===== src/rtl/aes_pkg.sv =====
// Shared AES datapath types and GF(2^8) helpers for the round stages.
package aes_pkg;

  typedef logic [7:0]   byte_t;
  typedef logic [31:0]  col_t;
  typedef logic [127:0] state_t;

  // Reduction term for x^8+x^4+x^3+x+1 once the x^8 bit is dropped
  localparam byte_t POLY = 8'h1B;

  // Multiply by x (0x02) in GF(2^8)
  function automatic byte_t xtime(input byte_t b);
    return {b[6:0], 1'b0} ^ (b[7] ? POLY : 8'h00);
  endfunction

  // Column-major byte position inside the 128-bit state
  function automatic int unsigned idx(input int unsigned row, input int unsigned col);
    return row + 4 * col;
  endfunction

endpackage


===== src/rtl/mix_column.sv =====
// Combinational MixColumns / InvMixColumns on one 32-bit column.
// Byte r of the column sits at bits [8r+7:8r].
module mix_column
  import aes_pkg::*;
(
  input  logic [31:0] i_col,
  input  logic        i_inverse,
  output logic [31:0] o_col
);

  byte_t w_a  [4];
  byte_t w_x2 [4];
  byte_t w_x4 [4];
  byte_t w_x8 [4];

  // Powers of x for every byte; all matrix coefficients are sums of these
  always_comb begin
    for (int unsigned r = 0; r < 4; r++) begin
      w_a[r]  = i_col[8*r +: 8];
      w_x2[r] = xtime(w_a[r]);
      w_x4[r] = xtime(w_x2[r]);
      w_x8[r] = xtime(w_x4[r]);
    end
  end

  // Row r uses the base matrix row rotated right by r
  always_comb begin
    o_col = '0;
    for (int unsigned r = 0; r < 4; r++) begin
      int unsigned r1, r2, r3;
      r1 = (r + 1) % 4;
      r2 = (r + 2) % 4;
      r3 = (r + 3) % 4;
      if (i_inverse) begin
        // 0e*a0 ^ 0b*a1 ^ 0d*a2 ^ 09*a3
        o_col[8*r +: 8] = (w_x8[r] ^ w_x4[r] ^ w_x2[r])
                        ^ (w_x8[r1] ^ w_x2[r1] ^ w_a[r1])
                        ^ (w_x8[r2] ^ w_x4[r2] ^ w_a[r2])
                        ^ (w_x8[r3] ^ w_a[r3]);
      end else begin
        // 02*a0 ^ 03*a1 ^ a2 ^ a3
        o_col[8*r +: 8] = w_x2[r]
                        ^ (w_x2[r1] ^ w_a[r1])
                        ^ w_a[r2]
                        ^ w_a[r3];
      end
    end
  end

endmodule


===== src/rtl/shift_mix_stage.sv =====
// Two-stage round datapath: (Inv)ShiftRows into stage 1, (Inv)MixColumns
// into stage 2, with valid/ready handshaking and per-beat mode flags.
module shift_mix_stage
  import aes_pkg::*;
#(
  parameter int TAG_W = 4
) (
  input  logic             clk,
  input  logic             rst,
  input  logic [127:0]     stateIn,
  input  logic             validIn,
  output logic             readyOut,
  input  logic             inverse,
  input  logic             lastRound,
  input  logic [TAG_W-1:0] tagIn,
  output logic [127:0]     stateOut,
  output logic             validOut,
  input  logic             readyIn,
  output logic [TAG_W-1:0] tagOut
);

  state_t           r_s1_data;
  logic [TAG_W-1:0] r_s1_tag;
  logic             r_s1_inv;
  logic             r_s1_last;
  logic             r_s1_valid;

  state_t           r_s2_data;
  logic [TAG_W-1:0] r_s2_tag;
  logic             r_s2_valid;

  state_t w_shift_fwd;
  state_t w_shift_inv;
  state_t w_shifted;
  state_t w_mixed;
  state_t w_s2_next;
  logic   w_s2_load_ok;
  logic   w_s1_adv;
  logic   w_accept;

  // Row rotation is pure byte wiring; both directions built, one selected
  always_comb begin
    w_shift_fwd = '0;
    w_shift_inv = '0;
    for (int unsigned r = 0; r < 4; r++) begin
      for (int unsigned c = 0; c < 4; c++) begin
        w_shift_fwd[8*idx(r, c) +: 8] = stateIn[8*idx(r, (c + r) % 4) +: 8];
        w_shift_inv[8*idx(r, c) +: 8] = stateIn[8*idx(r, (c + 4 - r) % 4) +: 8];
      end
    end
  end

  assign w_shifted = inverse ? w_shift_inv : w_shift_fwd;

  for (genvar c = 0; c < 4; c++) begin : g_mix
    mix_column u_mix (
      .i_col     (r_s1_data[32*c +: 32]),
      .i_inverse (r_s1_inv),
      .o_col     (w_mixed[32*c +: 32])
    );
  end

  assign w_s2_next = r_s1_last ? r_s1_data : w_mixed;

  // Ready is combinational from readyIn so a full pipe streams without bubbles
  assign w_s2_load_ok = !r_s2_valid || readyIn;
  assign w_s1_adv     = r_s1_valid && w_s2_load_ok;
  assign readyOut     = !rst && (!r_s1_valid || w_s1_adv);
  assign w_accept     = validIn && readyOut;

  // Stage 1: capture shifted state and the beat's own mode flags
  always_ff @(posedge clk or posedge rst) begin
    if (rst) begin
      r_s1_valid <= 1'b0;
      r_s1_data  <= '0;
      r_s1_tag   <= '0;
      r_s1_inv   <= 1'b0;
      r_s1_last  <= 1'b0;
    end else begin
      if (w_accept) begin
        r_s1_valid <= 1'b1;
        r_s1_data  <= w_shifted;
        r_s1_tag   <= tagIn;
        r_s1_inv   <= inverse;
        r_s1_last  <= lastRound;
      end else if (w_s1_adv) begin
        r_s1_valid <= 1'b0;
      end
    end
  end

  // Stage 2: output register, holds while downstream stalls
  always_ff @(posedge clk or posedge rst) begin
    if (rst) begin
      r_s2_valid <= 1'b0;
      r_s2_data  <= '0;
      r_s2_tag   <= '0;
    end else begin
      if (w_s1_adv) begin
        r_s2_valid <= 1'b1;
        r_s2_data  <= w_s2_next;
        r_s2_tag   <= r_s1_tag;
      end else if (readyIn) begin
        r_s2_valid <= 1'b0;
      end
    end
  end

  assign stateOut = r_s2_data;
  assign tagOut   = r_s2_tag;
  assign validOut = r_s2_valid;

endmodule


===== config.mk =====
export PLATFORM = ihp-sg13g2
export DESIGN_NAME = shift_mix_stage
export DESIGN_NICKNAME = d
export VERILOG_FILES = /design/src/rtl/aes_pkg.sv /design/src/rtl/mix_column.sv /design/src/rtl/shift_mix_stage.sv
export SDC_FILE = /design/constraint.sdc
export NUM_CORES = 1
export LEC_CHECK = 0
export BUFFER_PORTS_ARGS = -buffer_cell sg13g2_buf_4
export CAP_MARGIN = 10
export CELL_PAD_IN_SITES_DETAIL_PLACEMENT = 1
export CELL_PAD_IN_SITES_GLOBAL_PLACEMENT = 1
export CORE_AREA = 18 18 304 307
export CTS_BUF_LIST = sg13g2_buf_2
export DETAILED_ROUTE_END_ITERATION = 8
export DIE_AREA = 0 0 322 325
export GPL_ROUTABILITY_DRIVEN = 0
export PLACE_DENSITY = 0.93
export SYNTH_ARGS = -nofsm -noshare
export SYNTH_HDL_FRONTEND = slang
export SYNTH_SLANG_ARGS = --single-unit

===== constraint.sdc =====
create_clock -name clk -period 5.66 [get_ports clk]
set_input_delay 0.283 -clock clk [delete_from_list [all_inputs] [get_ports clk]]
set_output_delay 0.283 -clock clk [all_outputs]
set_load 0.01 [all_outputs]

===== ihp-sg13g2_excerpts/config.mk =====
# From ihp-sg13g2/config.mk (excerpt)
# The design's config.mk overrides what is set with ?=.
export DONT_USE_CELLS += \
sg13g2_lgcp_1 \
sg13g2_sighold \
sg13g2_slgcp_1 \
sg13g2_dfrbp_2
export IO_PLACER_V ?= Metal2
export IO_PLACER_H ?= Metal3
export CORE_MARGIN ?= 17.5
export PLACE_DENSITY ?= 0.65
export MIN_ROUTING_LAYER    ?= Metal2
export MAX_ROUTING_LAYER    ?= Metal5

===== ihp-sg13g2_excerpts/tech.lef =====
# From ihp-sg13g2/lef/sg13g2_tech.lef (excerpt)
LAYER Metal2
  TYPE ROUTING ;
  DIRECTION VERTICAL ;
  PITCH 0.48 ;
  WIDTH 0.20 ;
END Metal2
LAYER Metal3
  TYPE ROUTING ;
  DIRECTION HORIZONTAL ;
  PITCH 0.42 ;
  WIDTH 0.20 ;
END Metal3
LAYER Metal4
  TYPE ROUTING ;
  DIRECTION VERTICAL ;
  PITCH 0.48 ;
  WIDTH 0.20 ;
END Metal4
LAYER Metal5
  TYPE ROUTING ;
  DIRECTION HORIZONTAL ;
  PITCH 0.42 ;
  WIDTH 0.20 ;
END Metal5
# From ihp-sg13g2/lef/sg13g2_stdcell.lef (excerpt)
SITE CoreSite
  CLASS CORE ;
  SIZE 0.48 BY 3.78 ;
END CoreSite

===== ihp-sg13g2_excerpts/setRC.tcl =====
# From ihp-sg13g2/setRC.tcl (excerpt)
# Resistance in kohm and capacitance in pF, per um of wire. Final timing uses extracted values instead.
set_layer_rc -layer Metal2 -resistance 2.53519E-03 -capacitance 1.69121E-04
set_layer_rc -layer Metal3 -resistance 1.54329E-03 -capacitance 1.82832E-04
set_layer_rc -layer Metal4 -resistance 6.31424E-04 -capacitance 1.66454E-04
set_layer_rc -layer Metal5 -resistance 6.84051E-04 -capacitance 8.57431E-05
set_wire_rc -signal -resistance 2.07259E-03 -capacitance 1.73072E-04
set_wire_rc -clock -resistance 2.48603E-03 -capacitance 1.44812E-04

===== ihp-sg13g2_excerpts/cells.lib =====
/* Parts of the Liberty data used for synthesis and timing (excerpt, values as in the source). It
   holds, for a selection of cell families, the type with the most total area after synthesis of run
   1. It also covers part of the worst setup path after synthesis of run 1. Some of that path's arcs
   have their delay table, in full. Where several tables fit an arc's edges, the slowest sets its
   delay; tables that set no delay on this path are left out. Further tables are examples, with
   their first few index points only. Everything else is left out. */
/* ihp-sg13g2/lib/sg13g2_stdcell_typ_1p20V_25C.lib */
library (sg13g2_stdcell_typ_1p20V_25C) {
  delay_model : table_lookup;
  capacitive_load_unit (1,pf);
  leakage_power_unit : "1pW";
  time_unit : "1ns";
  voltage_unit : "1V";
  nom_temperature : 25;
  nom_voltage : 1.2;
  operating_conditions (sg13g2_stdcell_typ_1p20V_25C) {
    process : 1;
    temperature : 25;
    voltage : 1.2;
  }
  lu_table_template (TIMING_DELAY_7x7ds1) {
    variable_1 : input_net_transition;
    variable_2 : total_output_net_capacitance;
  }
  power_lut_template (passive_POWER_7x1ds1) {
    variable_1 : input_transition_time;
  }
  cell (sg13g2_a21oi_2) {
    area : 14.5152;
    pin (Y) {
      direction : "output";
      function : "!((A1*A2)+B1)";
      timing () {
        related_pin : "A2";
        timing_sense : negative_unate;
        timing_type : combinational;
        cell_fall (TIMING_DELAY_7x7ds1) {
          index_1 ("0.0186, 0.0966, 0.174, 0.3294, 0.6408, 1.263, 2.5074");
          index_2 ("0.001, 0.0468, 0.078, 0.1296, 0.216, 0.36, 0.6");
          values ( \
            "0.0407251, 0.137925, 0.202065, 0.307787, 0.48467, 0.778815, 1.269", \
            "0.0687005, 0.175312, 0.239961, 0.345859, 0.522582, 0.817359, 1.30722", \
            "0.0866366, 0.20758, 0.274904, 0.381935, 0.558917, 0.853367, 1.34405", \
            "0.11129, 0.26087, 0.336004, 0.449969, 0.630277, 0.925324, 1.41572", \
            "0.144108, 0.344108, 0.436008, 0.566609, 0.763178, 1.06845, 1.56157", \
            "0.187736, 0.467709, 0.587161, 0.751876, 0.984449, 1.32542, 1.84446", \
            "0.247789, 0.635837, 0.80511, 1.02643, 1.32488, 1.7403, 2.3329" \
          );
        }
      }
    }
    pin (A1) {
      direction : "input";
      capacitance : 0.00581304;
    }
    pin (A2) {
      direction : "input";
      capacitance : 0.00608028;
    }
    pin (B1) {
      direction : "input";
      capacitance : 0.00564011;
    }
  }
  cell (sg13g2_dfrbpq_1) {
    area : 48.9888;
    cell_leakage_power : 510.516;
    pin (Q) {
      direction : "output";
      function : "IQ";
      timing () {
        related_pin : "CLK";
        timing_sense : non_unate;
        timing_type : rising_edge;
        cell_rise (TIMING_DELAY_7x7ds1) {
          index_1 ("0.0186, 0.0966, 0.174, 0.3294, 0.6408, 1.263, 2.5074");
          index_2 ("0.001, 0.0234, 0.039, 0.0648, 0.108, 0.18, 0.3");
          values ( \
            "0.156312, 0.221556, 0.264872, 0.336742, 0.456284, 0.655461, 0.98727", \
            "0.193883, 0.259702, 0.303134, 0.374646, 0.494267, 0.693571, 1.02603", \
            "0.219552, 0.28525, 0.328671, 0.400172, 0.519756, 0.718981, 1.05283", \
            "0.258003, 0.323679, 0.367198, 0.438686, 0.558207, 0.75734, 1.0894", \
            "0.313349, 0.378983, 0.422406, 0.494019, 0.613563, 0.812697, 1.14462", \
            "0.389671, 0.455303, 0.498808, 0.570266, 0.689911, 0.889149, 1.22102", \
            "0.492522, 0.55849, 0.601935, 0.673454, 0.793027, 0.992345, 1.32417" \
          );
        }
      }
    }
    pin (CLK) {
      direction : "input";
      capacitance : 0.00276968;
      internal_power () {
        rise_power (passive_POWER_7x1ds1) {
          index_1 ("0.0186, 0.0966, 0.174");
          values ( \
            "0.0110468, 0.0106605, 0.0106869" \
          );
        }
      }
    }
    pin (D) {
      direction : "input";
      capacitance : 0.00141962;
    }
    pin (RESET_B) {
      direction : "input";
      capacitance : 0.00508666;
    }
    ff (IQ,IQN) {
      clear : "RESET_B'";
      clocked_on : "CLK";
      next_state : "D";
    }
  }
  cell (sg13g2_o21ai_1) {
    area : 9.072;
    cell_leakage_power : 126.64;
    pin (Y) {
      direction : "output";
      function : "!((A1+A2)*B1)";
    }
    pin (A1) {
      direction : "input";
      capacitance : 0.00337155;
    }
    pin (A2) {
      direction : "input";
      capacitance : 0.0033406;
    }
    pin (B1) {
      direction : "input";
      capacitance : 0.00320963;
    }
  }
  cell (sg13g2_xnor2_1) {
    area : 14.5152;
    cell_leakage_power : 194.767;
    pin (Y) {
      direction : "output";
      function : "!(A^B)";
      timing () {
        related_pin : "B";
        timing_sense : positive_unate;
        timing_type : combinational;
        when : "A";
        cell_rise (TIMING_DELAY_7x7ds1) {
          index_1 ("0.0186, 0.0966, 0.174, 0.3294, 0.6408, 1.263, 2.5074");
          index_2 ("0.001, 0.0234, 0.039, 0.0648, 0.108, 0.18, 0.3");
          values ( \
            "0.0680719, 0.134896, 0.177704, 0.248856, 0.36832, 0.567506, 0.899342", \
            "0.100331, 0.168662, 0.211868, 0.283028, 0.402285, 0.601294, 0.933372", \
            "0.121679, 0.190904, 0.234317, 0.305513, 0.424818, 0.623668, 0.955764", \
            "0.151833, 0.223555, 0.266759, 0.337825, 0.457747, 0.656362, 0.988317", \
            "0.193827, 0.272249, 0.315637, 0.386263, 0.505466, 0.704191, 1.03646", \
            "0.248798, 0.339586, 0.384086, 0.45566, 0.573466, 0.77121, 1.1025", \
            "0.320612, 0.432492, 0.480335, 0.552726, 0.672576, 0.87284, 1.20327" \
          );
        }
      }
      timing () {
        related_pin : "B";
        timing_sense : non_unate;
        timing_type : combinational;
        cell_rise (TIMING_DELAY_7x7ds1) {
          index_1 ("0.0186, 0.0966, 0.174, 0.3294, 0.6408, 1.263, 2.5074");
          index_2 ("0.001, 0.0234, 0.039, 0.0648, 0.108, 0.18, 0.3");
          values ( \
            "0.04714, 0.18021, 0.270233, 0.418857, 0.667403, 1.08137, 1.77114", \
            "0.0754391, 0.216223, 0.306536, 0.455278, 0.70431, 1.11826, 1.80917", \
            "0.0931871, 0.250497, 0.341779, 0.490536, 0.739384, 1.15429, 1.84316", \
            "0.117208, 0.310498, 0.410206, 0.56315, 0.812356, 1.22616, 1.91621", \
            "0.149833, 0.402467, 0.524303, 0.697577, 0.959387, 1.37655, 2.06584", \
            "0.191337, 0.52849, 0.685582, 0.903255, 1.20989, 1.66133, 2.36013", \
            "0.243792, 0.692733, 0.905899, 1.19166, 1.58563, 2.13011, 2.91259" \
          );
        }
      }
    }
    pin (A) {
      direction : "input";
      capacitance : 0.00562179;
    }
    pin (B) {
      direction : "input";
      capacitance : 0.00508831;
    }
  }
}

# [After elaboration in Yosys (flattened, before gate mapping)]
# Index checks and enable logic that the tools add are counted.
[word_totals] in_bits=138 out_inout_bits=134 reg_bits=268 word_cells=344
[op_classes] n_bitwise=256 mux=70 reduce_logical=10
[op_table] cell="XOR 8 bit" n=256
[op_table] cell="two-way mux 128 bit" n=2
[op_table] cell="two-way mux 5 bit" n=48
[op_table] cell="two-way mux 8 bit" n=16
[op_table] cell="two-way mux 1 bit" n=4
[op_table] cell="nonzero test 2 bit" n=2
[op_table] cell="logical AND 1 bit" n=3
[op_table] cell="zero test 1 bit" n=3
[op_table] cell="logical OR 1 bit" n=2

# [Depth between registers and ports, before layout]
# Gate-level depths: netlist of run 1.
[depth] word_depth=13 depth_mapped=10 depth_no_buf=8

# [Cells and area by module]
# Synthesis of run 1 repeated with hierarchy kept, for this count alone.
[unflattened] cells_unflattened=2194 hier_area_um2=41090.7
[modules_own_cells] module="shift_mix_stage" area_per_inst_um2=22480.4 cells_each=786 seq_area_each_um2=13129.0 n_inst=1
[modules_own_cells] module="mix_column at g_mix[1].u_mix ..." area_per_inst_um2=4842.6 cells_each=369 seq_area_each_um2=0.0 n_inst=3
[modules_own_cells] module="mix_column at g_mix[0].u_mix" area_per_inst_um2=4082.4 cells_each=301 seq_area_each_um2=0.0 n_inst=1

# [Worst setup path before layout of run 1]
# No wires, ideal clock.
[synth_timing] path_kind="register to register" from="register r_s1_data[126]" to="register r_s2_data[101], in the netlist stateOut[101]" stages_incl_launch_ff=10 required_ps=5534 path_buffers=1 period_less_slack_ps=1478 arrival_ps=1352 path_slack_ps=4182 setup_time_ps=126 cell_sequence="dfrbpq_1 -> buf_16 -> xnor2_1 -> xnor2_1 -> xnor2_1 -> xnor2_1 -> xnor2_1 -> xor2_1 -> a21oi_2 -> nor3_2"
[synth_between] elab_chain_cells=8
[synth_rtl] element="start: declaration" line="shift_mix_stage.sv:22" source="state_t r_s1_data;"
[synth_rtl] element="start signal: assignment" line="shift_mix_stage.sv:82" source="r_s1_data <= w_shifted;"
[synth_rtl] element="XOR 8 bit" line="aes_pkg.sv:13" source="return {b[6:0], 1'b0} ^ (b[7] ? POLY : 8'h00);"
[synth_rtl] element="two-way mux 5 bit" line="aes_pkg.sv:13"
[synth_rtl] element="XOR 8 bit (2 in a row)" line="aes_pkg.sv:13"
[synth_rtl] element="XOR 8 bit (2 in a row)" line="mix_column.sv:39" source="^ (w_x8[r3] ^ w_a[r3]);"
[synth_rtl] element="two-way mux 8 bit" line="mix_column.sv:34" source="if (i_inverse) begin"
[synth_rtl] element="two-way mux 128 bit" line="shift_mix_stage.sv:63" source="assign w_s2_next = r_s1_last ? r_s1_data : w_mixed;"
[synth_rtl] element="end signal: assignment" line="shift_mix_stage.sv:101" source="r_s2_data <= w_s2_next;"
[synth_rtl] element="end: declaration" line="shift_mix_stage.sv:28" source="state_t r_s2_data;"
# No other way between the ends.
# A chain may end at the register's enable or synchronous reset.

# [Final worst setup path of run 1]
[layout_timing] from="register r_s1_data[15]" to="register r_s2_data[22], in the netlist stateOut[22]"
[layout_between] elab_chain_cells=8
[layout_rtl] element="two-way mux 5 bit" line="aes_pkg.sv:13"
[layout_rtl] element="XOR 8 bit (3 in a row)" line="aes_pkg.sv:13"
[layout_rtl] element="XOR 8 bit (2 in a row)" line="mix_column.sv:39"
[layout_rtl] element="two-way mux 8 bit" line="mix_column.sv:34"
[layout_rtl] element="two-way mux 128 bit" line="shift_mix_stage.sv:63"
# No other way between the ends.

# [The excerpt's cells in the synthesized netlist of run 1]
[synth_cell_usage] lib_cell="dfrbpq_1" n=268 total_area_um2=13129.0
[synth_cell_usage] lib_cell="xnor2_1" n=828 total_area_um2=12018.6
[synth_cell_usage] lib_cell="o21ai_1" n=285 total_area_um2=2585.5
[synth_cell_usage] lib_cell="a21oi_2" n=3 total_area_um2=43.5
[synth_cell_usage] lib_cell="types not in the excerpt (24)" n=1149 total_area_um2=11812.8
[synth_cell_usage] lib_cell="total" n=2533 total_area_um2=39589.5

# [Cell delays on the worst setup path before layout of run 1]
# No wires, ideal clock.
[synth_launch] path_kind="register to register" launch_clock_arrival_ns=0.0000
[synth_path_arcs] lib_cell="dfrbpq_1" arc="CLK -> Q" edge_in_out="rise -> rise" input_slew_ns=0.0000 load_pF=0.0173 arc_delay_ns=0.1948 t_out_ns=0.1948
[synth_path_arcs] lib_cell="buf_16" arc="A -> X" edge_in_out="rise -> rise" input_slew_ns=0.0798 load_pF=0.0337 arc_delay_ns=0.0921 t_out_ns=0.2869
[synth_path_arcs] lib_cell="xnor2_1" arc="A -> Y" edge_in_out="rise -> rise" input_slew_ns=0.0252 load_pF=0.0159 arc_delay_ns=0.1446 t_out_ns=0.4316
[synth_path_arcs] lib_cell="xnor2_1" arc="B -> Y" edge_in_out="rise -> rise" input_slew_ns=0.1607 load_pF=0.0212 arc_delay_ns=0.2294 t_out_ns=0.6610
[synth_path_arcs] lib_cell="xnor2_1" arc="B -> Y" edge_in_out="rise -> rise" input_slew_ns=0.2135 load_pF=0.0051 arc_delay_ns=0.1422 t_out_ns=0.8032
[synth_path_arcs] lib_cell="xnor2_1" arc="B -> Y" edge_in_out="rise -> rise" input_slew_ns=0.1030 load_pF=0.0108 arc_delay_ns=0.1389 t_out_ns=0.9420
[synth_path_arcs] lib_cell="xnor2_1" arc="B -> Y" edge_in_out="rise -> rise" input_slew_ns=0.1272 load_pF=0.0052 arc_delay_ns=0.1217 t_out_ns=1.0638
[synth_path_arcs] lib_cell="xor2_1" arc="B -> X" edge_in_out="rise -> rise" input_slew_ns=0.0896 load_pF=0.0062 arc_delay_ns=0.1335 t_out_ns=1.1972
[synth_path_arcs] lib_cell="a21oi_2" arc="A2 -> Y" edge_in_out="rise -> fall" input_slew_ns=0.0829 load_pF=0.0058 arc_delay_ns=0.0749 t_out_ns=1.2721
[synth_path_arcs] lib_cell="nor3_2" arc="A -> Y" edge_in_out="fall -> rise" input_slew_ns=0.0434 load_pF=0.0014 arc_delay_ns=0.0796 t_out_ns=1.3517
[synth_path_end] arrival_ns=1.3517 required_ns=5.5342 path_slack_ns=4.1824

==> qor.yml, run 1 <==
placed_design:
  portBuffers: 271
  placed_cell_area_um2: 42700
  detailedPlace.worstSlack_ps: 3280
  detailedPlacementHpwl_um: 90500
floorplan:
  dieWidth_um: 322
  design.core.area_um2: 82000
  nWellTaps: 0
  placementRows: 76
  dieHeight_um: 325
  initial_core_util_pct: 48.3
  pin_count: 272
  fp.dieArea_um2: 105000
sta:
  fanout_violations: 1
  period_minus_slack_ps: 2480
  fmax_mhz: 403
  worst_slew_margin_rel_pct: 75.2
  period_share_pct: 43.8
  setup_viol: 0
  timing_worst_slew_pin_value_ps: 621
  final.setup_skew_ps: 58.6
  rsz0062_at_grt: "false"
  final_critical_path_setup_slack_ps: 3180
  report.final.slew_viol_count: 0
  setup_total_negative_slack_ps: 0
  finalHoldViolations: 0
worst_setup_path:
  rr_endpoint: "stateOut[22]$_DFFE_PP0P_"
  worst_setup_path_start_kind: "flop"
  worst-endpoint-required_ps: 6160
  crit-reg2reg-launch: "r_s1_data[15]$_DFFE_PP0P_"
  arrival_ps: 2980
  worst_setup_path_type: "reg -> reg"
  r2r_slack_ps: 3180
  end_kind: "flop"
  timing.critical_path.fanout_max: 8
  r2r.worst_path.cells: 9
clock_tree:
  cts_made_buffers: 82
  cts_tree: "built"
  insertion_delay_ps: 610
  cts_resized: 0
  clock_tree.htree_level_count: 4
  worst_setup_hold_path_clk_slew_ps: 100
  cts.root.buffer_cell: "sg13g2_buf_2"
  cts-root-to-sink-buffers: 3
  post_cts.repair.setup_buffers: 0
  cts.sinks: 268
cells_and_area:
  drive_above_1_share_pct: 12.4
  area_growth_syn_to_layout_pct: 16.9
  final_util_pct: 56.4
  post-route-cell-area_um2: 46300
  num-nets-final: 3142
  n_fill_cell: 5495
grt:
  grt_pass1_vias: 20700
  globalRouteTotalUtil_pct: 14.9
  globalRoute.totalOverflow: 0
  antenna_found_initial: 1
  first_pass_grt_wire_length_um: 176000
  grt_start_max_net_pins: 17
pwr:
  power.ir.vdd_worst_mv: 7.95
  powerDensity_nw_per_um2: 245
  p_leak_nw: 2230
  report.power.total_w: 0.0113
yosys:
  synth.top_cells.by_count: "sg13g2_xnor2_1, sg13g2_o21ai_1, sg13g2_dfrbpq_1"
  yosys.cell_types.count: 28
  syn_avg_cell_area_um2: 15.6
  part_of_the_yosys_area_used_for_sequential_elements_pct: 33.2
  syn_inst: 2533
  biggest_area_contributors_in_the_synthesized_netlist: "sg13g2_dfrbpq_1, sg13g2_xnor2_1, sg13g2_o21ai_1, sg13g2_xor2_1, sg13g2_mux2_1"
  yosys.cell_count.top_type: "sg13g2_xnor2_1"
  synthDominantAreaCellType: "sg13g2_dfrbpq_1"
  synthFlopType: "sg13g2_dfrbpq_1"
  ys_seq_elements: 268
  syn-cell-area_um2: 39600
  synth.yosys.warnings: 1
  postSynthNetCount: 2671
  synth.top_cell.area_share_pct: 33.2
worst_hold_path:
  hp-start: "stateIn[56]"
  hold_depth: 3
  min_to: "r_s1_data[24]$_DFFE_PP0P_"
  hold_class: "in -> reg"
drt:
  wirelength_um: 127000
  antenna_left: 0
  per_cell_via_count_in_the_routed_design: 7.04
  dr.first_iter.drc_count: 2269
  drt_drc_violations_left: 0
  via_count: 21500
  drt_pass1_iterations: 7
  wl_per_cell_um: 41.7
status:
  failed_checks: "max-fanout violations"
  run_status: "finished, violations left"
flow_run:
  timing.max_cap.violations: 0
placed cells by master, fill, tap and decap left out, types with 8 or more instances in the layout:
cell type / netlist / routed
sg13g2_a21o_1: 14 / 14
sg13g2_a21oi_1: 133 / 133
sg13g2_a22oi_1: 19 / 19
sg13g2_and3_1: 18 / 18
sg13g2_buf_1: 167 / 234
sg13g2_buf_2: 68 / 97
sg13g2_buf_4: 19 / 271
sg13g2_dfrbpq_1: 268 / 268
sg13g2_dlygate4sd3_1: 0 / 150
sg13g2_inv_1: 19 / 46
sg13g2_mux2_1: 95 / 95
sg13g2_nand2_1: 196 / 196
sg13g2_nand2b_1: 25 / 25
sg13g2_nand3_1: 8 / 8
sg13g2_nor2_1: 96 / 96
sg13g2_nor2b_1: 64 / 64
sg13g2_nor3_1: 17 / 17
sg13g2_o21ai_1: 285 / 285
sg13g2_xnor2_1: 828 / 828
sg13g2_xor2_1: 157 / 157
power by group:
part | internal (W) | switching, W
Combinational | 0.00296 | 0.00360
Clock | 0.000353 | 0.000583
Sequential | 0.00333 | 0.000514
Total | 0.00665 | 0.00470
timing repair:
item                       4_1_cts  5_1_grt
setup endpoints to repair        0        0
hold endpoints to repair       100       29
hold buffers                   117       33
routing by layer:
| layer | global-route usage (%) | wire, um | up-vias |
|---|---|---|---|
| Metal3 | 19.7 | 46500 | 1650 |
| Metal4 | 3.20 | 17800 | 34 |
| Metal5 | 0 | 188 | - |
| Metal2 | 39.0 | 62800 | 10500 |
| Metal1 | - | - | 9292 |
cells by family (layout without fill, tap and decap cells):
kind of cell	Yosys count	after routing	share of synthesized area, %
buffers and inverters	287	803	6.52
xor gates and xnor gates	985	985	36.1
AOI/OAI and AO/OA	460	460	10.9
DFF	268	268	33.2
and+or+nand+nor	438	438	8.97
other	0	1	0
muxes	95	95	4.35
final cells by class:
| class | count | area, um^2 | area share (%) |
|---|---|---|---|
| Antenna cell | 1 | 5.44 | 0.0118 |
| Clock buffer | 97 | 880 | 1.90 |
| Clock inverter | 32 | 183 | 0.396 |
| Inverter | 19 | 103 | 0.224 |
| Multi-Input combinational cell | 1978 | 23900 | 51.6 |
| Sequential cell | 268 | 13100 | 28.4 |
| Timing Repair Buffer | 655 | 8080 | 17.5 |
worst max-delay path by stage:
stage                               from                        end  slack, ps
6_report       r_s1_data[15]$_DFFE_PP0P_   stateOut[22]$_DFFE_PP0P_       3180
5_1_grt        r_s1_data[15]$_DFFE_PP0P_   stateOut[22]$_DFFE_PP0P_       3120
4_1_cts             validOut$_DFFE_PP0P_   stateOut[71]$_DFFE_PP0P_       3430
3_5_place_dp                     readyIn   stateOut[71]$_DFFE_PP0P_       3280
3_3_place_gp                     readyIn  r_s1_data[53]$_DFFE_PP0P_       3450
2_1_floorplan                        rst   r_s1_data[0]$_DFFE_PP0P_        640
per-stage QoR:
step / hold slack, ps / cells
2_1_floorplan: 287 / 2533
3_3_place_gp: 278 / 2770
3_5_place_dp: 282 / 2770
4_1_cts: 0.108 / 3016
5_1_grt: 1.79 / 3050
6_report: 90.2 / 3050
worst max-delay path: stages, from the launching register on:
cell and delay [ps]:
sg13g2_dfrbpq_1 200, sg13g2_buf_1 300, sg13g2_xnor2_1 420, sg13g2_xnor2_1 340
sg13g2_xnor2_1 280, sg13g2_xnor2_1 240, sg13g2_nand2_1 200, sg13g2_xnor2_1 190
sg13g2_nor2_1 150, sg13g2_o21ai_1 90
registers in the layout, summed over array words and instances, names as in the netlist:
signal      cells
r_s1_tag        4
r_s1_data     128
r_s1_last       1
stateOut      128
tagOut          4
validOut        1
r_s1_valid      1
r_s1_inv        1
Note: power is estimated with default switching activity, not from simulation.
==> run 2: changes to the inputs <==
--- a/config.mk
+++ b/config.mk
@@ -9,12 +9,12 @@
 export CAP_MARGIN = 10
 export CELL_PAD_IN_SITES_DETAIL_PLACEMENT = 1
 export CELL_PAD_IN_SITES_GLOBAL_PLACEMENT = 1
-export CORE_AREA = 18 18 304 307
+export CORE_AREA = 18 18 319 322
 export CTS_BUF_LIST = sg13g2_buf_2
 export DETAILED_ROUTE_END_ITERATION = 8
-export DIE_AREA = 0 0 322 325
+export DIE_AREA = 0 0 337 340
 export GPL_ROUTABILITY_DRIVEN = 0
-export PLACE_DENSITY = 0.93
+export PLACE_DENSITY = 0.89
 export SYNTH_ARGS = -nofsm -noshare
 export SYNTH_HDL_FRONTEND = slang
 export SYNTH_SLANG_ARGS = --single-unit
==> constraint.sdc (replaced) <==
create_clock -name clk -period 2 [get_ports clk]
set_input_delay 0.1 -clock clk [delete_from_list [all_inputs] [get_ports clk]]
set_output_delay 0.1 -clock clk [all_outputs]
set_load 0.01 [all_outputs]
==> run 2 against run 1 <==
  * The flow finishes with violations (max-fanout violations, negative setup slack)
  * First-iteration DRC count up 8.1%
  * Clock skew up 27 ps
  * Non-clock buffer count up 241
  * Die area up 9.5%
  * Design area up 6.5%
  * Worst hold slack better by 110 ps
  * Clock power rose to 3.0 times the previous value
  * Largest cell class unchanged
==> qor.yml, run 2 (synthesis gave the netlist of run 1 again) <==
pwr:
  powerDensity_nw_per_um2: 673  # was 245 nW/um^2
  share_comb_of_total_power_pct: 59.1  # was 57.9%
  power.clock.fraction_pct: 8.5  # was 8.3%
  cellInternalPower_w: 0.0192  # was 0.00665 W
  swShare_pct: 42.2  # was 41.4%
  report.power.total_w: 0.0332  # was 0.0113 W
  power.ir.vdd_worst_mv: 13.3  # was 7.95 mV
  p_leak_nw: 2620  # was 2230 nW
  net-switching-power_w: 0.0140  # was 0.00470 W
  sequential_fraction_of_design_power_pct: 32.4  # was 33.9%
cells_and_area:
  num_antenna_cells: 0  # was 1
  area_growth_syn_to_layout_pct: 24.5  # was 16.9%
  drive_above_1_share_pct: 13.4  # was 12.4%
  num-nets-final: 3384  # was 3,142
  final_cell_mix: "sg13g2_xnor2_1, sg13g2_buf_1, sg13g2_o21ai_1"  # was sg13g2_xnor2_1, sg13g2_o21ai_1, sg13g2_buf_4
  final_util_pct: 54.2  # was 56.4%
  layout_commonest_cell: "sg13g2_xnor2_1"  # unchanged
clock_tree:
  cts_tree: "built"  # unchanged
  clock_tree.htree_level_count: 4  # unchanged
  insertion_delay_ps: 680  # was 610 ps
  cts.sinks: 268  # unchanged
  cts-root-to-sink-buffers: 3  # unchanged
  cts.root.buffer_cell: "sg13g2_buf_2"  # unchanged
  cts_made_buffers: 83  # was 82
  worst_setup_hold_path_clk_slew_ps: 90  # was 100 ps
drt:
  detailroute.wirelength.metal3_um: 51400  # was 46,500 um
  wirelength_um: 142000  # was 127,000 um
  dr.first_iter.drc_count: 2452  # was 2,269
  per_cell_via_count_in_the_routed_design: 6.98  # was 7.04
  antenna_left: 0  # unchanged
  via_count: 23000  # was 21.5k
  metal2_routed_wirelength_after_detailed_routing_um: 69400  # was 62,800 um
  drt_pass1_iterations: 5  # was 7
  drt_drc_violations_left: 0  # unchanged
  metal4_wirelength_um: 20500  # was 17,800 um
  wl_per_cell_um: 42.9  # was 41.7 um
grt:
  grt_pass1_vias: 22200  # was 20.7k
  globalRouteTotalUtil_pct: 15.2  # was 14.9%
  antenna_found_initial: 1  # unchanged
  globalRoute.totalOverflow: 0  # unchanged
  first_pass_grt_wire_length_um: 194000  # was 176,000 um
  grt_start_max_net_pins: 17  # unchanged
placed_design:
  portBuffers: 271  # unchanged
  detailedPlacementHpwl_um: 96600  # was 90,500 um
worst_setup_path:
  timing.critical_path.fanout_max: 8  # unchanged
  worst-endpoint-required_ps: 2490  # was 6160 ps
  rr_endpoint: "stateOut[7]$_DFFE_PP0P_"  # was stateOut[22]$_DFFE_PP0P_
  worst_setup_path_start_kind: "flop"  # unchanged
  r2r.worst_path.cells: 8  # was 9
  crit-reg2reg-launch: "r_s1_data[21]$_DFFE_PP0P_"  # was r_s1_data[15]$_DFFE_PP0P_
  worst_setup_path_type: "reg -> reg"  # unchanged
  r2r_slack_ps: -200  # was 3180 ps
  arrival_ps: 2690  # was 2980 ps
  setup.worst_path.start: "r_s1_data[21]$_DFFE_PP0P_"  # was r_s1_data[15]$_DFFE_PP0P_
  end_kind: "flop"  # unchanged
worst_hold_path:
  hold_class: "in -> reg"  # unchanged
  min_to: "r_s1_data[120]$_DFFE_PP0P_"  # was r_s1_data[24]$_DFFE_PP0P_
  hold_depth: 4  # was 3
  hp-start: "stateIn[24]"  # was stateIn[56]
floorplan:
  design.core.area_um2: 90900  # was 82,000 um^2
  pin_count: 272  # unchanged
  nWellTaps: 0  # unchanged
  dieWidth_um: 337  # was 322 um
  placementRows: 80  # was 76
  dieHeight_um: 340  # was 325 um
  fp.dieArea_um2: 115000  # was 105,000 um^2
  initial_core_util_pct: 43.6  # was 48.3%
sta:
  finalHoldViolations: 0  # unchanged
  timing_worst_slew_pin_value_ps: 448  # was 621 ps
  final.setup_skew_ps: 85.5  # was 58.6 ps
  period_share_pct: 110  # was 43.8%
  setup_viol: 9  # was 0
  fanout_violations: 1  # unchanged
  period_minus_slack_ps: 2200  # was 2480 ps
  final_critical_path_setup_slack_ps: -201  # was 3180 ps
  worst_slew_margin_rel_pct: 82.1  # was 75.2%
  report.final.slew_viol_count: 0  # unchanged
  fmax_mhz: 454  # was 403 MHz
status:
  failed_checks: "max-fanout violations, negative setup slack"  # was max-fanout violations
  run_status: "finished, violations left"  # unchanged
flow_run:
  timing.max_cap.violations: 0  # unchanged
run 2: worst max-delay path by stage:
stage	cells past startpoint	to	slack, ps
5_1_grt	8	stateOut[7]$_DFFE_PP0P_	-180
2_1_floorplan	1	r_s1_data[0]$_DFFE_PP0P_	520
4_1_cts	8	stateOut[36]$_DFFE_PP0P_	100
6_report	8	stateOut[7]$_DFFE_PP0P_	-200
3_3_place_gp	7	stateOut[51]$_DFFE_PP0P_	240
3_5_place_dp	8	stateOut[36]$_DFFE_PP0P_	140
run 2: power by group through the flow:
stage | clock (W) | sequential [W] | combinational [W]
CTS | 0.00259 | 0.0107 | 0.0183
finish | 0.00281 | 0.0108 | 0.0196
detailed placement | 0 | 0.0108 | 0.0178
global route | 0.00305 | 0.0109 | 0.0207
global placement | 0 | 0.0107 | 0.0170
floorplan | 0 | 0.0102 | 0.0128
run 2: layer usage:
| metal | vias to the layer above | share of wire (%) | global-route usage, % |
|---|---|---|---|
| Metal4 | 71 | 14 | 3.85 |
| Metal5 | - | 0.32 | 0.00900 |
| Metal3 | 1882 | 36 | 20.2 |
| Metal1 | 9787 | - | - |
| Metal2 | 11300 | 49 | 39.0 |
run 2: stage by stage:
stage	cells	area [um^2]	setup TNS [ps]	hold WS (ps)	worst slack (ps)
3_5_place_dp	2887	43800	0	282	141
2_1_floorplan	2533	39600	0	231	517
6_report	3299	49300	-663	202	-201
5_1_grt	3299	49300	-770	92.4	-176
3_3_place_gp	2887	43800	0	275	242
4_1_cts	3265	48900	0	3.39	105
run 2: timing repair:
| action | CTS | global route |
|---|---|---|
| resized for setup | 0 | 6 |
| endpoints found under the hold margin | 169 | 14 |
| endpoints found under the setup margin | 0 | 16 |
| setup buffers | 0 | 20 |
| hold buffers | 240 | 14 |
run 2: area by class of cell:
class                           count  area, um^2
Clock buffer                       97         880
Fill cell                        6105       41600
Clock inverter                     41         241
Inverter                           19         109
Sequential cell                   268       13100
Timing Repair Buffer              896       11000
Multi-Input combinational cell   1978       23900
run 2: worst max-delay path: stages, from the launching register on:
cell	delay, ps
sg13g2_dfrbpq_1	480
sg13g2_xor2_1	220
sg13g2_xnor2_1	200
sg13g2_xnor2_1	170
sg13g2_nand2_1	210
sg13g2_xnor2_1	350
sg13g2_xnor2_1	220
sg13g2_nor2_1	80
sg13g2_o21ai_1	110
==> run 3: changes to the inputs <==
--- a/config.mk
+++ b/config.mk
@@ -9,12 +9,12 @@
 export CAP_MARGIN = 10
 export CELL_PAD_IN_SITES_DETAIL_PLACEMENT = 1
 export CELL_PAD_IN_SITES_GLOBAL_PLACEMENT = 1
-export CORE_AREA = 18 18 319 322
+export CORE_AREA = 18 18 383 386
 export CTS_BUF_LIST = sg13g2_buf_2
 export DETAILED_ROUTE_END_ITERATION = 8
-export DIE_AREA = 0 0 337 340
+export DIE_AREA = 0 0 401 404
 export GPL_ROUTABILITY_DRIVEN = 0
-export PLACE_DENSITY = 0.89
+export PLACE_DENSITY = 0.67
 export SYNTH_ARGS = -nofsm -noshare
 export SYNTH_HDL_FRONTEND = slang
 export SYNTH_SLANG_ARGS = --single-unit
==> constraint.sdc (replaced) <==
create_clock -name clk -period 1.95 [get_ports clk]
set_input_delay 0.0975 -clock clk [delete_from_list [all_inputs] [get_ports clk]]
set_output_delay 0.0975 -clock clk [all_outputs]
set_load 0.01 [all_outputs]
==> run 3 against run 2 <==
  * The flow finishes with violations (max-fanout violations)
  * Combinational power is 5% lower
  * Via count shrank 17%
  * Die area grew 41%
  * Total power down 2.9%
  * Sequential power is essentially flat
  * Sequential share of layout area hardly changed
  * Clock skew down 32 ps
  * Global-route usage fell by 5.6 points
  * Setup slack gained 310 ps
  * First-iteration DRC count fell by 70%
  * Flip-flop and latch count unchanged
  * Worst hold slack worse by 15 ps
  * Critical endpoint is now r_s1_data[123]$_DFFE_PP0P_
==> qor.yml, run 3 (synthesis gave the netlist of run 1 again) <==
status:
  run_status: "finished, violations left"  # unchanged
  failed_checks: "max-fanout violations"  # was max-fanout violations, negative setup slack
sta:
  fanout_violations: 1  # unchanged
  finalHoldViolations: 0  # unchanged
  rsz0062_at_grt: "false"
  setup_viol: 0  # was 9
  period_share_pct: 94.6
  period_minus_slack_ps: 1840
  worst_slew_margin_rel_pct: 80.7  # was 82.1%
  timing_worst_slew_pin_value_ps: 484  # was 448 ps
  report.final.slew_viol_count: 0  # unchanged
  final_critical_path_setup_slack_ps: 106  # was -201 ps
  fmax_mhz: 542
  final.setup_skew_ps: 53.3  # was 85.5 ps
  setup_total_negative_slack_ps: 0  # was -663 ps
pwr:
  powerDensity_nw_per_um2: 653  # was 673 nW/um^2
  power.clock.fraction_pct: 8.3  # was 8.5%
  p_leak_nw: 5310  # was 2620 nW
  report.power.total_w: 0.0322  # was 0.0332 W
  sequential_fraction_of_design_power_pct: 33.7  # was 32.4%
  share_comb_of_total_power_pct: 58.0  # was 59.1%
  net-switching-power_w: 0.0125  # was 0.0140 W
  swShare_pct: 38.7  # was 42.2%
  cellInternalPower_w: 0.0197  # was 0.0192 W
  power.ir.vdd_worst_mv: 35.6  # was 13.3 mV
worst_setup_path:
  crit-reg2reg-launch: "r_s1_data[45]$_DFFE_PP0P_"  # was r_s1_data[21]$_DFFE_PP0P_
  arrival_ps: 2370  # was 2690 ps
  setup.worst_path.end: "r_s1_data[123]$_DFFE_PP0P_"  # was stateOut[7]$_DFFE_PP0P_
  end_kind: "flop"  # unchanged
  r2r_slack_ps: 150  # was -200 ps
  setup.worst_path.start: "readyIn"  # was r_s1_data[21]$_DFFE_PP0P_
  critPathSlowestCell: "sg13g2_dlygate4sd3_1"  # was sg13g2_dfrbpq_1
  worst-endpoint-required_ps: 2480  # was 2490 ps
  worst_setup_path_start_kind: "input port"  # was flop
  worst_setup_path_type: "in -> reg"  # was reg -> reg
  timing.critical_path.fanout_max: 8  # unchanged
  critical_path.cell_chain: "dlygate4sd3_1, dlygate4sd3_1, buf_4, nand2b_2, inv_1, a21oi_1, nand2_1, buf_4, buf_1, buf_1, nand2_1, o21ai_1, dlygate4sd3_1"  # was xor2_1, xnor2_1, xnor2_1, nand2_1, xnor2_1, xnor2_1, nor2_1, o21ai_1
  timing.critical_path.slowest_cell_delay_ps: 390  # was 480 ps
  rr_endpoint: "stateOut[36]$_DFFE_PP0P_"  # was stateOut[7]$_DFFE_PP0P_
  r2r.worst_path.cells: 8  # unchanged
  most_frequent_cell_on_the_critical_path: "sg13g2_dlygate4sd3_1"  # was sg13g2_xnor2_1
clock_tree:
  cts.sinks: 268  # unchanged
  cts-root-to-sink-buffers: 3  # unchanged
  clock_tree.htree_level_count: 4  # unchanged
  worst_setup_hold_path_clk_slew_ps: 60  # was 90 ps
  cts_made_buffers: 89  # was 83
  cts.root.buffer_cell: "sg13g2_buf_2"  # unchanged
  cts_tree: "built"  # unchanged
  insertion_delay_ps: 680  # about the same
drt:
  detailroute.wirelength.metal3_um: 59700  # was 51,400 um
  wl_per_cell_um: 36.8  # was 42.9 um
  antenna_left: 0  # unchanged
  metal2_routed_wirelength_after_detailed_routing_um: 60700  # was 69,400 um
  drt_pass1_iterations: 5  # unchanged
  drt_drc_violations_left: 0  # unchanged
  via_count: 19100  # was 23.0k
  per_cell_via_count_in_the_routed_design: 5.75  # was 6.98
  wirelength_um: 122000  # was 142,000 um
  dr.first_iter.drc_count: 731  # was 2,452
  metal4_wirelength_um: 1660  # was 20,500 um
floorplan:
  design.core.area_um2: 134000  # was 90,900 um^2
  dieWidth_um: 401  # was 337 um
  placementRows: 97  # was 80
  initial_core_util_pct: 29.6  # was 43.6%
  pin_count: 272  # unchanged
  fp.dieArea_um2: 162000  # was 115,000 um^2
  dieHeight_um: 404  # was 340 um
  nWellTaps: 0  # unchanged
grt:
  first_pass_grt_wire_length_um: 175000  # was 194,000 um
  grt_pass1_vias: 21200  # was 22.2k
  globalRoute.totalOverflow: 0  # unchanged
  antenna_found_initial: 1  # unchanged
  grt_start_max_net_pins: 17  # unchanged
  globalRouteTotalUtil_pct: 9.68  # was 15.2%
placed_design:
  detailedPlace.worstSlack_ps: 124  # was 141 ps
  placed_cell_area_um2: 44000  # was 43,800 um^2
  numPlacedInstances: 2927  # was 2,887
  detailedPlacementHpwl_um: 97900  # was 96,600 um
  portBuffers: 271  # unchanged
worst_hold_path:
  hp-start: "stateIn[108]"  # was stateIn[24]
  hold_class: "in -> reg"  # unchanged
cells_and_area:
  final_cells: 3319  # was 3,299
  post-route-cell-area_um2: 49300  # about the same
  final_cell_mix: "sg13g2_xnor2_1, sg13g2_buf_1, sg13g2_o21ai_1"  # unchanged
  area_growth_syn_to_layout_pct: 24.6  # was 24.5%
  num_antenna_cells: 0  # unchanged
  layout_commonest_cell: "sg13g2_xnor2_1"  # unchanged
  num-nets-final: 3413  # was 3,384
  drive_above_1_share_pct: 13.2  # was 13.4%
flow_run:
  timing.max_cap.violations: 0  # unchanged
run 3: cell count changes in the layout (fill, tap and decap cells not counted), moves of 3 or more:
cell                  delta
sg13g2_inv_2             +4
sg13g2_inv_1             -9
sg13g2_dlygate4sd3_1     -3
sg13g2_dfrbpq_1          +3
sg13g2_buf_1            +35
sg13g2_buf_2             -7
sg13g2_buf_4             +3
sg13g2_buf_8             -4
sg13g2_dfrbpq_2          -3
run 3: metrics by stage:
| step | hold WS, ps | utilization, % |
|---|---|---|
| 6_report | 187 | 36.9 |
| 3_5_place_dp | 280 | 33.0 |
| 3_3_place_gp | 276 | 33.0 |
| 4_1_cts | 0.0666 | 36.8 |
| 5_1_grt | 50.3 | 36.9 |
| 2_1_floorplan | 229 | - |
run 3: how the worst min path moves through the flow:
| stage | end | slack, ps | depth (start not counted) |
|---|---|---|---|
| 3_3_place_gp | stateOut[72]$_DFFE_PP0P_ | 280 | 2 |
| 6_report | r_s1_data[76]$_DFFE_PP0P_ | 190 | 5 |
| 3_5_place_dp | stateOut[72]$_DFFE_PP0P_ | 280 | 2 |
| 4_1_cts | r_s1_data[56]$_DFFE_PP0P_ | 0.07 | 5 |
| 5_1_grt | r_s1_data[76]$_DFFE_PP0P_ | 50 | 5 |
| 2_1_floorplan | r_s1_data[115]$_DFFE_PP0P_ | 230 | 1 |
run 3: per-layer routing:
| layer | vias up | track usage [%] | share of wire, % |
|---|---|---|---|
| Metal4 | 2 | 0.0946 | 1.4 |
| Metal1 | 9837 | - | - |
| Metal2 | 9032 | 21.6 | 50 |
| Metal3 | 209 | 17.3 | 49 |
| Metal5 | - | 0 | 0.011 |
run 3: worst max-delay path: cells and delay by family:
family	cells	cell delay, ps
compound gates	2	150
buf+inv	8	1770
simple gates	3	370
run 3: final cells by class:
cell class / count / area (um^2)
fill: 9516 / 84300
sequential: 268 / 13100
clock buffer: 97 / 880
timing repair buffer: 919 / 11100
inverter: 19 / 109
multi-input combinational: 1978 / 23900
clock inverter: 38 / 243
run 3: what timing repair did:
| action | in CTS | in global routing |
|---|---|---|
| endpoints found under the setup margin | 0 | 21 |
| gates resized for setup | 0 | 5 |
| hold endpoints to repair | 168 | 17 |
| hold buffers | 244 | 7 |
| setup buffers | 0 | 6 |
run 3: power by group through the flow:
stage / logic (W) / clock network [W] / registers (W)
2_1_floorplan: 0.0131 / 0 / 0.0105
3_3_place_gp: 0.0180 / 0 / 0.0110
3_5_place_dp: 0.0182 / 0 / 0.0110
4_1_cts: 0.0186 / 0.00271 / 0.0109
5_1_grt: 0.0203 / 0.00302 / 0.0110
6_report: 0.0187 / 0.00269 / 0.0109
